**src/rtl/la_clkgatectl.sv**
```systemverilog
`default_nettype none
`timescale 1ns/1ps
// ============================================================================
// Module      : la_clkgatectl (with leaf cell la_clkicgand)
// Description : Per-channel idle-driven clock gating controller. Each channel
//               runs a RUN/COOL/OFF state machine with a hold-off countdown.
//               It drives one latch-based integrated clock gate.
//               Optional build macro LA_CLKGATECTL_STATS_EN adds the gcount
//               port, which holds saturating per-channel OFF-cycle counters.
// Revision    : 1.0 - initial release
// ============================================================================

// ----------------------------------------------------------------------------
// la_clkicgand : latch-based AND clock gate. The enable is captured while clk
// is low, so the enable cannot change during the high phase.
// ----------------------------------------------------------------------------
module la_clkicgand #(
  parameter PROP = "DEFAULT"
) (
  input  logic clk,
  input  logic en,
  input  logic te,
  output logic eclk
);

  // A technology mapping flow replaces this behavioural body with the
  // library gate that PROP names. An empty property leaves the clock ungated.
  if ($bits(PROP) > 0) begin : g_icg_behav
    logic r_en_l;

    // Transparent-low enable latch; holds steady through the high phase
    always_latch begin
      if (!clk) begin
        r_en_l <= en | te;
      end
    end

    assign eclk = clk & r_en_l;
  end else begin : g_icg_bypass
    logic w_unused;
    assign w_unused = en | te;
    assign eclk     = clk;
  end

endmodule

// ----------------------------------------------------------------------------
// la_clkgatectl : top level
// ----------------------------------------------------------------------------
module la_clkgatectl #(
  parameter int N     = 4,
  parameter int HOLDW = 8,
  parameter     PROP  = "DEFAULT"
) (
  input  logic             clk,
  input  logic             reset,
  input  logic             te,
  input  logic [N-1:0]     busy,
  input  logic [HOLDW-1:0] hold,
  output logic [N-1:0]     eclk,
  output logic [N-1:0]     ready,
  output logic [N-1:0]     gated
`ifdef LA_CLKGATECTL_STATS_EN
  ,
  output logic [N*16-1:0]  gcount
`endif
);

  typedef enum logic [1:0] {
    ST_RUN  = 2'd0,
    ST_COOL = 2'd1,
    ST_OFF  = 2'd2
  } state_t;

  localparam logic [HOLDW-1:0] c_CNT_ONE = HOLDW'(1);

  for (genvar i = 0; i < N; i++) begin : g_ch
    state_t           r_state;
    logic [HOLDW-1:0] r_cnt;
    logic             r_ready;
    logic             r_gated;
    logic             w_en;

    // Channel FSM and hold-off countdown. ready/gated are registered on
    // the same edge as the state, from the next state and the sampled te.
    always_ff @(posedge clk or posedge reset) begin
      if (reset) begin
        r_state <= ST_RUN;
        r_cnt   <= '0;
        r_ready <= 1'b1;
        r_gated <= 1'b0;
      end else begin
        r_ready <= 1'b0;
        r_gated <= 1'b0;
        case (r_state)
          ST_RUN: begin
            if (busy[i]) begin
              r_ready <= 1'b1;
            end else if (hold == '0) begin
              r_state <= ST_OFF;
              r_gated <= ~te;
            end else begin
              r_state <= ST_COOL;
              r_cnt   <= hold;
            end
          end
          ST_COOL: begin
            if (busy[i]) begin
              r_state <= ST_RUN;
              r_cnt   <= '0;
              r_ready <= 1'b1;
            end else if (r_cnt == c_CNT_ONE) begin
              r_state <= ST_OFF;
              r_cnt   <= '0;
              r_gated <= ~te;
            end else begin
              r_cnt <= r_cnt - c_CNT_ONE;
            end
          end
          ST_OFF: begin
            if (busy[i]) begin
              r_state <= ST_RUN;
              r_ready <= 1'b1;
            end else begin
              r_gated <= ~te;
            end
          end
          default: begin
            // Unreachable encoding: recover to a running clock
            r_state <= ST_RUN;
            r_cnt   <= '0;
            r_ready <= 1'b1;
          end
        endcase
      end
    end

    assign w_en     = (r_state != ST_OFF);
    assign ready[i] = r_ready;
    assign gated[i] = r_gated;

    la_clkicgand #(
      .PROP (PROP)
    ) u_icg (
      .clk  (clk),
      .en   (w_en),
      .te   (te),
      .eclk (eclk[i])
    );

`ifdef LA_CLKGATECTL_STATS_EN
    logic [15:0] r_gcnt;

    // Saturating count of cycles spent gated (OFF with test enable low)
    always_ff @(posedge clk or posedge reset) begin
      if (reset) begin
        r_gcnt <= '0;
      end else if ((r_state == ST_OFF) && !te && (r_gcnt != 16'hFFFF)) begin
        r_gcnt <= r_gcnt + 16'd1;
      end
    end

    assign gcount[i*16 +: 16] = r_gcnt;
`endif
  end

endmodule
`default_nettype wire

```
**config.mk**
```make
export PLATFORM = ihp-sg13g2
export DESIGN_NAME = la_clkgatectl
export DESIGN_NICKNAME = d
export VERILOG_FILES = /design/src/rtl/la_clkgatectl.sv
export SDC_FILE = /design/constraint.sdc
export NUM_CORES = 1
export LEC_CHECK = 0
export BUFFER_PORTS_ARGS = -buffer_cell sg13g2_buf_4
export CAP_MARGIN = 0
export CORE_UTILIZATION = 50
export DETAILED_ROUTE_END_ITERATION = 8
export PLACE_DENSITY_LB_ADDON = 0.15
export SYNTH_ARGS = -nofsm -noshare
export SYNTH_HDL_FRONTEND = slang
export SYNTH_HIERARCHICAL = 1
export SYNTH_SLANG_ARGS = --single-unit
```
**constraint.sdc**
```tcl
create_clock -name clk -period 1.2 [get_ports clk]
set_input_delay 0 -clock clk [delete_from_list [all_inputs] [get_ports clk]]
set_output_delay 0 -clock clk [all_outputs]
set_load 0.05 [all_outputs]
```
==> impl_metrics.ini, run 1 <==
[logic_synthesis]
ys_warn_count = 7
synthCells = 347
yosysTopAreaCell = dfrbpq_1
synth_comb_area_leader = simple AND/OR/NAND/NOR gates
synth-seq-cells = 52
netlist.area_leader.share_pct = 45.4
netlist_area_um2 = 5190
yosysUniqueCellTypes = 34
netlist_top_cells_count = 56 x o21ai_1, 48 x dfrbpq_1, 32 x nor2_1
muxShareOfSynthArea_pct = 0.700
avgSynthCellArea_um2 = 14.9
synth_compound_area_share_pct = 22.0
synth_area_leaders = dfrbpq_1 45%, o21ai_1 9.8%, a21oi_1 5.1%
synthSimpleGateAreaFrac_pct = 22.2
synth.net_count = 362
synth-xor-area-share_pct = 1.40
yosysMostFrequentCell = o21ai_1
synthFlopType = dfrbpq_1

[outcome]
violations = negative setup slack
outcome = finished, violations left

[power]
p_leak_nw = 272
finalPower_mw = 5.56
powerDensity_nw_per_um2 = 905
ir_drop_v = 0.00666

[grt]
grt_max_degree = 9
grt_pass1_vias = 2760
antenna_found_initial = 0
gr-total-overflow = 0
grt_pass1_wl_um = 17200
grt.total_usage_pct = 8.00

[layout]
seqCellArea_um2 = 2470
design_area_um2 = 6140
nFillCells = 545
final_nets = 433
post-route-util_pct = 61.7
diodes = 0
multi_input_area_um2 = 2400
syn2layout_area_growth_pct = 18.4
drive_gt1_share_pct = 13.8
stdcell_count = 421

[cts]
clk_latency_ns = 0.32
path_clk_slew_ns = 0.06
cts_tree = built

[sta]
setup_viol = 8
hold_viol = 0
holdWs_ns = 0.109
rsz0062_at_grt = yes
slew_headroom_pct = 87.9
setup_ws_ns = -0.0836
timing.setup.tns_ns = -0.290
final_max_slew_viol_count = 0
clock_skew_ns = 0.00827
tightest_slew_ns = 0.304
fanout_violations = 0

[routing]
detail-route-antenna-nets = 0
drtIter0Drc = 251
num_vias = 2745
wl_per_cell_um = 24.9
drtPass1Iterations = 4
routed_wl_um = 10500
routed_via_density = 6.52
drc_errors = 0

[critical_path]
arrival_ns = 1.28
path_buf_inv = 1
path_cells = and2_2 -> buf_8
required_ns = 1.20
path_max_fanout = 1
worstSetupStartpointType = latch
max_stage_delay_ns = 0.23
path_class = latch2out
crit_slowest_cell = dllrq_1
critPathCaptureType = output port
cp_top_family = latches

[flow_run]
drv_cap = 0

[die]
dieArea_um2 = 18700
die_x_um = 137
io_pins = 27
core_area_um2 = 9950
start_util_pct = 52.1
core.rowCount = 26
taps = 0
die_height_um = 137

[placed_design]
place_inst = 387
place_area_um2 = 5640
post-dp-hpwl_um = 7580
dp_slack_ns = 0.0726
gp_congestion = 0.466
numPortBuffers = 26

[worst_hold_path]
min_path_type = in2async
==> power by group <==
| group | switching, mW | internal, mW |
|---|---|---|
| logic | 0.680 | 0.479 |
| clock network | 0.745 | 0.712 |
| registers | 0.215 | 2.72 |
==> worst register-to-register path, delay by kind of cell, from the launching register on <==
family,cells,stage delay [ns]
flops,1,0.27
simple gates,2,0.23
==> cell families after synthesis <==
group | count (synthesis)
flip-flops | 48
other | 4
multiplexers | 2
AND/OR/NAND/NOR | 128
XOR/XNOR | 5
buffers and inverters | 40
latches | 4
AO/OA/AOI/OAI | 116
==> timing repair <==
item | in CTS | in global routing
hold buffers | 13 | 0
pin swaps | 4 | 3
setup buffers | 0 | 3
hold endpoints to repair | 49 | 0
gates resized for setup | 4 | 2
endpoints found under the setup margin | 8 | 17
==> final timing paths <==
kind | from | endpoint | slack, ns | cells past startpoint
max in group asynchronous | reset | g_ch[2].r_cnt[6]$_DFFE_PP0P_ | 0.88 | 4
min in group clk | busy[3] | g_ch[3].r_ready$_DFF_PP1_ | 0.20 | 3
max | g_ch[0].u_icg/g_icg_behav.r_en_l$_DLATCH_N_ | eclk[0] | -0.08 | 2
min reg2reg | g_ch[1].r_cnt[7]$_DFFE_PP0P_ | g_ch[1].r_cnt[7]$_DFFE_PP0P_ | 0.30 | 2
max reg2reg | g_ch[0].r_state[1]$_DFFE_PP0P_ | g_ch[0].u_icg/g_icg_behav.r_en_l$_DLATCH_N_ | 0.06 | 2
min | reset | g_ch[0].r_cnt[5]$_DFFE_PP0P_ | 0.11 | 3
==> registers in the layout, indices dropped and copies added (netlist names) <==
register                       cells
g_ch.u_icg/g_icg_behav.r_en_l      4
g_ch.r_cnt                        32
g_ch.r_gated                       4
g_ch.r_state                       8
g_ch.r_ready                       4
==> area by class of cell <==
cell class	count	share of cell area (%)
inverter	24	2.13
tie	4	0.473
timing repair buffer	68	13.0
sequential	52	40.2
multi-input combinational	251	39.1
clock buffer	18	4.73
clock inverter	4	0.355
==> layer usage <==
layer,wire length [um],part of all wire (%),GRT usage (%)
Metal2,5500,52,21.4
Metal4,478,4.6,0
Metal3,4510,43,11.8
Metal5,0,0,0
==> cell usage in the layout (no fill, tap or decap), drive strengths merged <==
cell type     n
a21o          3
a21oi        31
a221oi        5
a22oi        21
and2         13
and3          1
buf          73
dfrbpq       48
dllrq         4
dlygate4sd3  13
inv          28
mux2          2
nand2        27
nand2b        8
nand3         5
nand3b        2
nand4         1
nor2         37
nor2b         8
nor3          5
nor4         10
o21ai        56
or2           8
or3           1
or4           2
tiehi         4
xnor2         5
No activity file was read; power rests on OpenSTA's default activity.
==> inputs of run 2 (changes only) <==
--- a/config.mk
+++ b/config.mk
@@ -5,6 +5,7 @@
 export SDC_FILE = /design/constraint.sdc
 export NUM_CORES = 1
 export LEC_CHECK = 0
+export ABC_AREA = 1
 export BUFFER_PORTS_ARGS = -buffer_cell sg13g2_buf_4
 export CAP_MARGIN = 0
 export CORE_UTILIZATION = 50
@@ -12,5 +13,4 @@
 export PLACE_DENSITY_LB_ADDON = 0.15
 export SYNTH_ARGS = -nofsm -noshare
 export SYNTH_HDL_FRONTEND = slang
-export SYNTH_HIERARCHICAL = 1
 export SYNTH_SLANG_ARGS = --single-unit
==> impl_metrics.ini, run 2 <==
[outcome]
outcome = finished, violations left
violations = negative setup slack

[placed_design]
numPortBuffers = 26
place_inst = 480
post-dp-hpwl_um = 7800
gp_congestion = 0.456
dp_slack_ns = 0.152
place_area_um2 = 6070

[layout]
final_nets = 525
post-route-util_pct = 61.0
largest_registers = g_ch.r_cnt: 32 flops, g_ch.r_state: 8 flops
syn2layout_area_growth_pct = 17.1
mostFrequentLayoutCells = 89 x nand2_1, 59 x inv_1, 56 x o21ai_1
nFillCells = 603
drive_gt1_share_pct = 14.8
design_area_um2 = 6570
diodes = 0
stdcell_count = 514
largest_reg_flops = 32
layout_commonest_cell = nand2_1
largest-register = g_ch.r_cnt

[logic_synthesis]
synthCells = 439
synth-xor-area-share_pct = 0.517
avgSynthCellArea_um2 = 12.8
ys_warn_count = 1
netlist_area_um2 = 5610
synth_area_leaders = dfrbpq_1 42%, nand2_1 12%, o21ai_1 9.1%
synth-seq-cells = 52
netlist_top_cells_count = 93 x nand2_1, 59 x inv_1, 56 x o21ai_1
synth_comb_area_leader = simple AND/OR/NAND/NOR gates
synth_compound_area_share_pct = 16.5
yosysUniqueCellTypes = 29
yosysTopAreaCell = dfrbpq_1
synthSimpleGateAreaFrac_pct = 28.9
muxShareOfSynthArea_pct = 0
yosysMostFrequentCell = nand2_1
netlist.area_leader.share_pct = 41.9
synthFlopType = dfrbpq_1

[die]
io_pins = 27
dieArea_um2 = 19900
die_x_um = 141
taps = 0
core_area_um2 = 10800
core.rowCount = 27
start_util_pct = 52.1
die_height_um = 141

[critical_path]
rrSetupSlack_ns = 0.08
required_ns = 1.20
path_class = latch2out
worstSetupStartpointType = latch
path_max_fanout = 1
r2r_start = g_ch[2].r_state[1]$_DFFE_PP0P_
arrival_ns = 1.28
critPathCaptureType = output port
r2r-end = g_ch[2].u_icg.g_icg_behav.r_en_l$_DLATCH_N_
worst-r2r-cell-count = 3

[grt]
gr-total-overflow = 0
grt_max_degree = 9
grt_pass1_vias = 3032
grt_pass1_wl_um = 17600
grt.total_usage_pct = 7.76
antenna_found_initial = 0

[cts]
cts_tree = built
path_clk_slew_ns = 0.05
clk_latency_ns = 0.32

[routing]
drtPass1Iterations = 4
drc_errors = 0
dr_wl_metal4_um = 385
metal3_length_um = 4570
routed_via_density = 5.75
num_vias = 2956
routed_wl_um = 10500
detail-route-antenna-nets = 0
metal2_length_um = 5530
drtIter0Drc = 227
wl_per_cell_um = 20.5

[power]
finalPower_mw = 7.69
ir_drop_v = 0.0248
powerDensity_nw_per_um2 = 1170
p_leak_nw = 295

[sta]
fanout_violations = 0
final_max_slew_viol_count = 0
slew_headroom_pct = 89.9
holdWs_ns = 0.0374
rsz0062_at_grt = yes
setup_ws_ns = -0.0753
hold_viol = 0
tightest_slew_ns = 0.252
clock_skew_ns = 0.00485
timing.setup.tns_ns = -0.255
setup_viol = 8

[worst_hold_path]
min_path_type = in2async

[flow_run]
drv_cap = 0
run 2: cell types whose count changed after synthesis, moves of 10 or more:
cell / before / now
nand2_1: 26 / 93
and2_1: 13 / 0
a22oi_1: 21 / 11
nand3_1: 5 / 21
inv_1: 24 / 59
nor2_1: 32 / 54
run 2: final cells by class:
class                   instances  area (um^2)  share of cell area (%)
tie cells                       4         29.0                   0.442
multi-input cells             302         2590                    39.5
clock buffers                  19          298                    4.53
inverters                      65          386                    5.88
repair buffers                 64          746                    11.3
flip-flops and latches         52         2470                    37.5
clock inverters                 8         50.8                   0.773
run 2: worst max-delay path by stage:
stage / cells past startpoint / slack [ns] / startpoint / to
CTS: 3 / -0.08 / g_ch[1].u_icg.g_icg_behav.r_en_l$_DLATCH_N_ / eclk[1]
detailed placement: 10 / 0.15 / hold[2] / g_ch[0].r_cnt[0]$_DFFE_PP0P_
floorplan: 3 / 0.13 / g_ch[0].u_icg.g_icg_behav.r_en_l$_DLATCH_N_ / eclk[0]
finish: 3 / -0.08 / g_ch[0].u_icg.g_icg_behav.r_en_l$_DLATCH_N_ / eclk[0]
global placement: 7 / 0.16 / g_ch[0].r_cnt[0]$_DFFE_PP0P_ / g_ch[0].r_cnt[7]$_DFFE_PP0P_
global route: 3 / -0.14 / g_ch[0].u_icg.g_icg_behav.r_en_l$_DLATCH_N_ / eclk[0]
run 2: critical path, cell delays in order (launching register included):
cell,delay [ns]
dllrq_1,0.24
nand2_2,0.06
inv_2,0.04
buf_8,0.08
run 2: logic make-up after synthesis:
group | count (synthesis)
AOI/OAI and AO/OA | 99
xor gates and xnor gates | 2
buffers and inverters | 84
DFF | 48
latches | 4
other | 1
and+or+nand+nor | 201
run 2: layer usage:
layer / track usage [%] / part of all wire [%]
Metal2: 19.6 / 53
Metal3: 12.1 / 43
Metal4: 0.211 / 3.7
Metal5: 0 / 0.33
run 2: what timing repair did:
item / in CTS / in global routing
setup buffers: 0 / 3
resized for setup: 12 / 1
hold buffers: 12 / 0
pin swaps: 2 / 3
setup endpoints to repair: 8 / 16
hold endpoints to repair: 33 / 0
cloned: 0 / 0
run 2: power breakdown:
group / internal (mW) / total, mW / switching [mW]
clock: 0.740 / 1.56 / 0.820
sequential: 3.21 / 3.54 / 0.330
combinational: 0.911 / 2.58 / 1.67
total: 4.87 / 7.69 / 2.82
==> inputs of run 3 (changes only) <==
--- a/config.mk
+++ b/config.mk
@@ -5,7 +5,6 @@
 export SDC_FILE = /design/constraint.sdc
 export NUM_CORES = 1
 export LEC_CHECK = 0
-export ABC_AREA = 1
 export BUFFER_PORTS_ARGS = -buffer_cell sg13g2_buf_4
 export CAP_MARGIN = 0
 export CORE_UTILIZATION = 50
==> impl_metrics.ini, run 3 <==
[outcome]
outcome = finished, violations left
violations = negative setup slack

[die]
dieArea_um2 = 19000
die_x_um = 138
io_pins = 27
start_util_pct = 52.7
core.rowCount = 26
core_area_um2 = 10000
die_height_um = 138
taps = 0

[routing]
routed_wl_um = 10500
routed_via_density = 6.46
drc_errors = 0
num_vias = 2777
detail-route-antenna-nets = 0
drtIter0Drc = 195
drtPass1Iterations = 4
wl_per_cell_um = 24.5

[power]
comb_power_share_pct = 19.2
power.switching_mw = 1.53
share_seq_of_total_power_pct = 53.6
p_leak_nw = 268
ir_drop_v = 0.00601
swShare_pct = 28.3
clock_power_share_pct = 27.2
powerDensity_nw_per_um2 = 864
p_int_mw = 3.88

[critical_path]
worstSetupStartpointType = latch
required_ns = 1.20
path_max_fanout = 1
critPathCaptureType = output port
path_cells = and2_2 -> buf_8
r2r_start = g_ch[2].r_state[1]$_DFFE_PP0P_
arrival_ns = 1.29
crit_slowest_cell = dllrq_1
rrSetupSlack_ns = 0.03
r2r-end = g_ch[2].u_icg.g_icg_behav.r_en_l$_DLATCH_N_
path_class = latch2out
worst-r2r-cell-count = 2
max_stage_delay_ns = 0.23

[logic_synthesis]
yosysUniqueCellTypes = 32
ys_warn_count = 1
synthFlopType = dfrbpq_1
netlist.area_leader.share_pct = 44.4
yosysTopAreaCell = dfrbpq_1
netlist_area_um2 = 5300
synthCells = 352
synth-seq-cells = 52
netlist_top_cells_count = 49 x o21ai_1, 48 x dfrbpq_1, 34 x a21oi_1
yosysMostFrequentCell = o21ai_1
synth_area_leaders = dfrbpq_1 44%, o21ai_1 8.4%, a21oi_1 5.8%
avgSynthCellArea_um2 = 15.1

[sta]
slew_headroom_pct = 88.8
clock_skew_ns = 0.00965
rsz0062_at_grt = yes
timing.setup.tns_ns = -0.311
tightest_slew_ns = 0.281
hold_viol = 0
fanout_violations = 0
setup_viol = 8
final_max_slew_viol_count = 0
setup_ws_ns = -0.0858

[grt]
grt_pass1_wl_um = 17200
antenna_found_initial = 0
grt.total_usage_pct = 7.94
grt_max_degree = 9
grt_pass1_vias = 2733
gr-total-overflow = 0

[cts]
path_clk_slew_ns = 0.05
cts_tree = built
clk_latency_ns = 0.31

[layout]
mostFrequentLayoutCells = 49 x o21ai_1, 46 x dfrbpq_1, 39 x buf_1
largest_registers = g_ch.r_cnt: 32 flops, g_ch.r_state: 8 flops
nFillCells = 550
drive_gt1_share_pct = 14.9
layout_commonest_cell = o21ai_1
design_area_um2 = 6260
diodes = 0
largest-register = g_ch.r_cnt
largest_reg_flops = 32
post-route-util_pct = 62.3
syn2layout_area_growth_pct = 18.1
final_nets = 440

[placed_design]
gp_congestion = 0.474
numPortBuffers = 26
post-dp-hpwl_um = 7660
place_area_um2 = 5790

[flow_run]
drv_cap = 0

[worst_hold_path]
min_path_type = in2async
## run 3: changes by cell type in the layout (fill, tap and decap cells not counted), sizes merged, moves of 7 or more
cell	before	now
o21ai	56	49
and2	0	17
nand2	96	20
nor2	59	32
a22oi	11	20
inv	73	26
nand3	21	3
buf	71	83
nor2b	6	17
a21o	1	8
## run 3: power groups by stage
stage | Sequential [mW] | Combinational, mW | Clock [mW]
2_1_floorplan | 2.87 | 0.745 | 0.327
4_1_cts | 2.89 | 1.02 | 1.51
3_3_place_gp | 2.91 | 0.977 | 0.419
3_5_place_dp | 2.92 | 0.996 | 0.419
6_report | 2.90 | 1.04 | 1.47
5_1_grt | 2.93 | 1.15 | 1.61
## run 3: repair_timing
action                                  CTS  global route
gates resized for setup                   4             8
setup buffers                             0             1
hold buffers                             10             0
pin swaps                                 4             3
endpoints found under the setup margin    8            27
endpoints found under the hold margin    35             0
## run 3: worst max path at each step
stage,from,endpoint,cells after the start
after detailed placement,g_ch[0].r_cnt[2]$_DFFE_PP0P_,g_ch[0].r_gated$_DFF_PP0_,5
after CTS,g_ch[3].u_icg.g_icg_behav.r_en_l$_DLATCH_N_,eclk[3],2
after global routing,g_ch[2].u_icg.g_icg_behav.r_en_l$_DLATCH_N_,eclk[2],2
final,g_ch[3].u_icg.g_icg_behav.r_en_l$_DLATCH_N_,eclk[3],2
after global placement,g_ch[0].r_state[1]$_DFFE_PP0P_,g_ch[0].r_cnt[2]$_DFFE_PP0P_,5
after floorplan,g_ch[1].r_state[0]$_DFFE_PP0P_,g_ch[1].u_icg.g_icg_behav.r_en_l$_DLATCH_N_,3
## run 3: kinds of logic (layout without fill, tap and decap cells)
| group | after synthesis | in the layout | share of synthesized area [%] |
|---|---|---|---|
| DFF | 48 | 48 | 44.4 |
| muxes | 2 | 2 | 0.685 |
| xor gates and xnor gates | 6 | 6 | 1.64 |
| latches | 4 | 4 | 2.19 |
| buffers and inverters | 44 | 119 | 6.16 |
| AOI/OAI and AO/OA | 118 | 118 | 22.1 |
| other | 1 | 4 | 0.137 |
| and+or+nand+nor | 129 | 129 | 22.7 |
## run 3: per-stage QoR
step | power [mW] | hold slack (ns) | std cells | setup WS (ns)
detailed placement | 4.33 | 0.138 | 399 | 0.0805
global placement | 4.31 | 0.139 | 399 | 0.0919
floorplan | 3.94 | 0.0527 | 355 | 0.121
finish | 5.41 | 0.0302 | 430 | -0.0858
CTS | 5.42 | 0.0156 | 429 | -0.112
global route | 5.69 | 0.0153 | 430 | -0.146
## run 3: final cells by class
cell class              instances  area (um^2)  area share (%)
inverters                      22          120            1.91
clock buffers                  20          305            4.87
clock inverters                 4         21.8           0.348
repair buffers                 73          789            12.6
flip-flops and latches         52         2470            39.5
tie cells                       4         29.0           0.464
multi-input cells             255         2520            40.3
## run 3: metal layers
layer   track usage, %  vias up  wire length, um
Metal1               -     1420                -
Metal2            21.4     1257             5390
Metal3            11.6       98             4460
Metal4          0.0728        2              633
Metal5               0        -               38
## run 3: worst max-delay path: cells and delay by family, from the launching register on
| kind | cells | cell delay (ns) |
|---|---|---|
| buffers and inverters | 1 | 0.09 |
| latches | 1 | 0.23 |
| AND/OR/NAND/NOR | 1 | 0.11 |
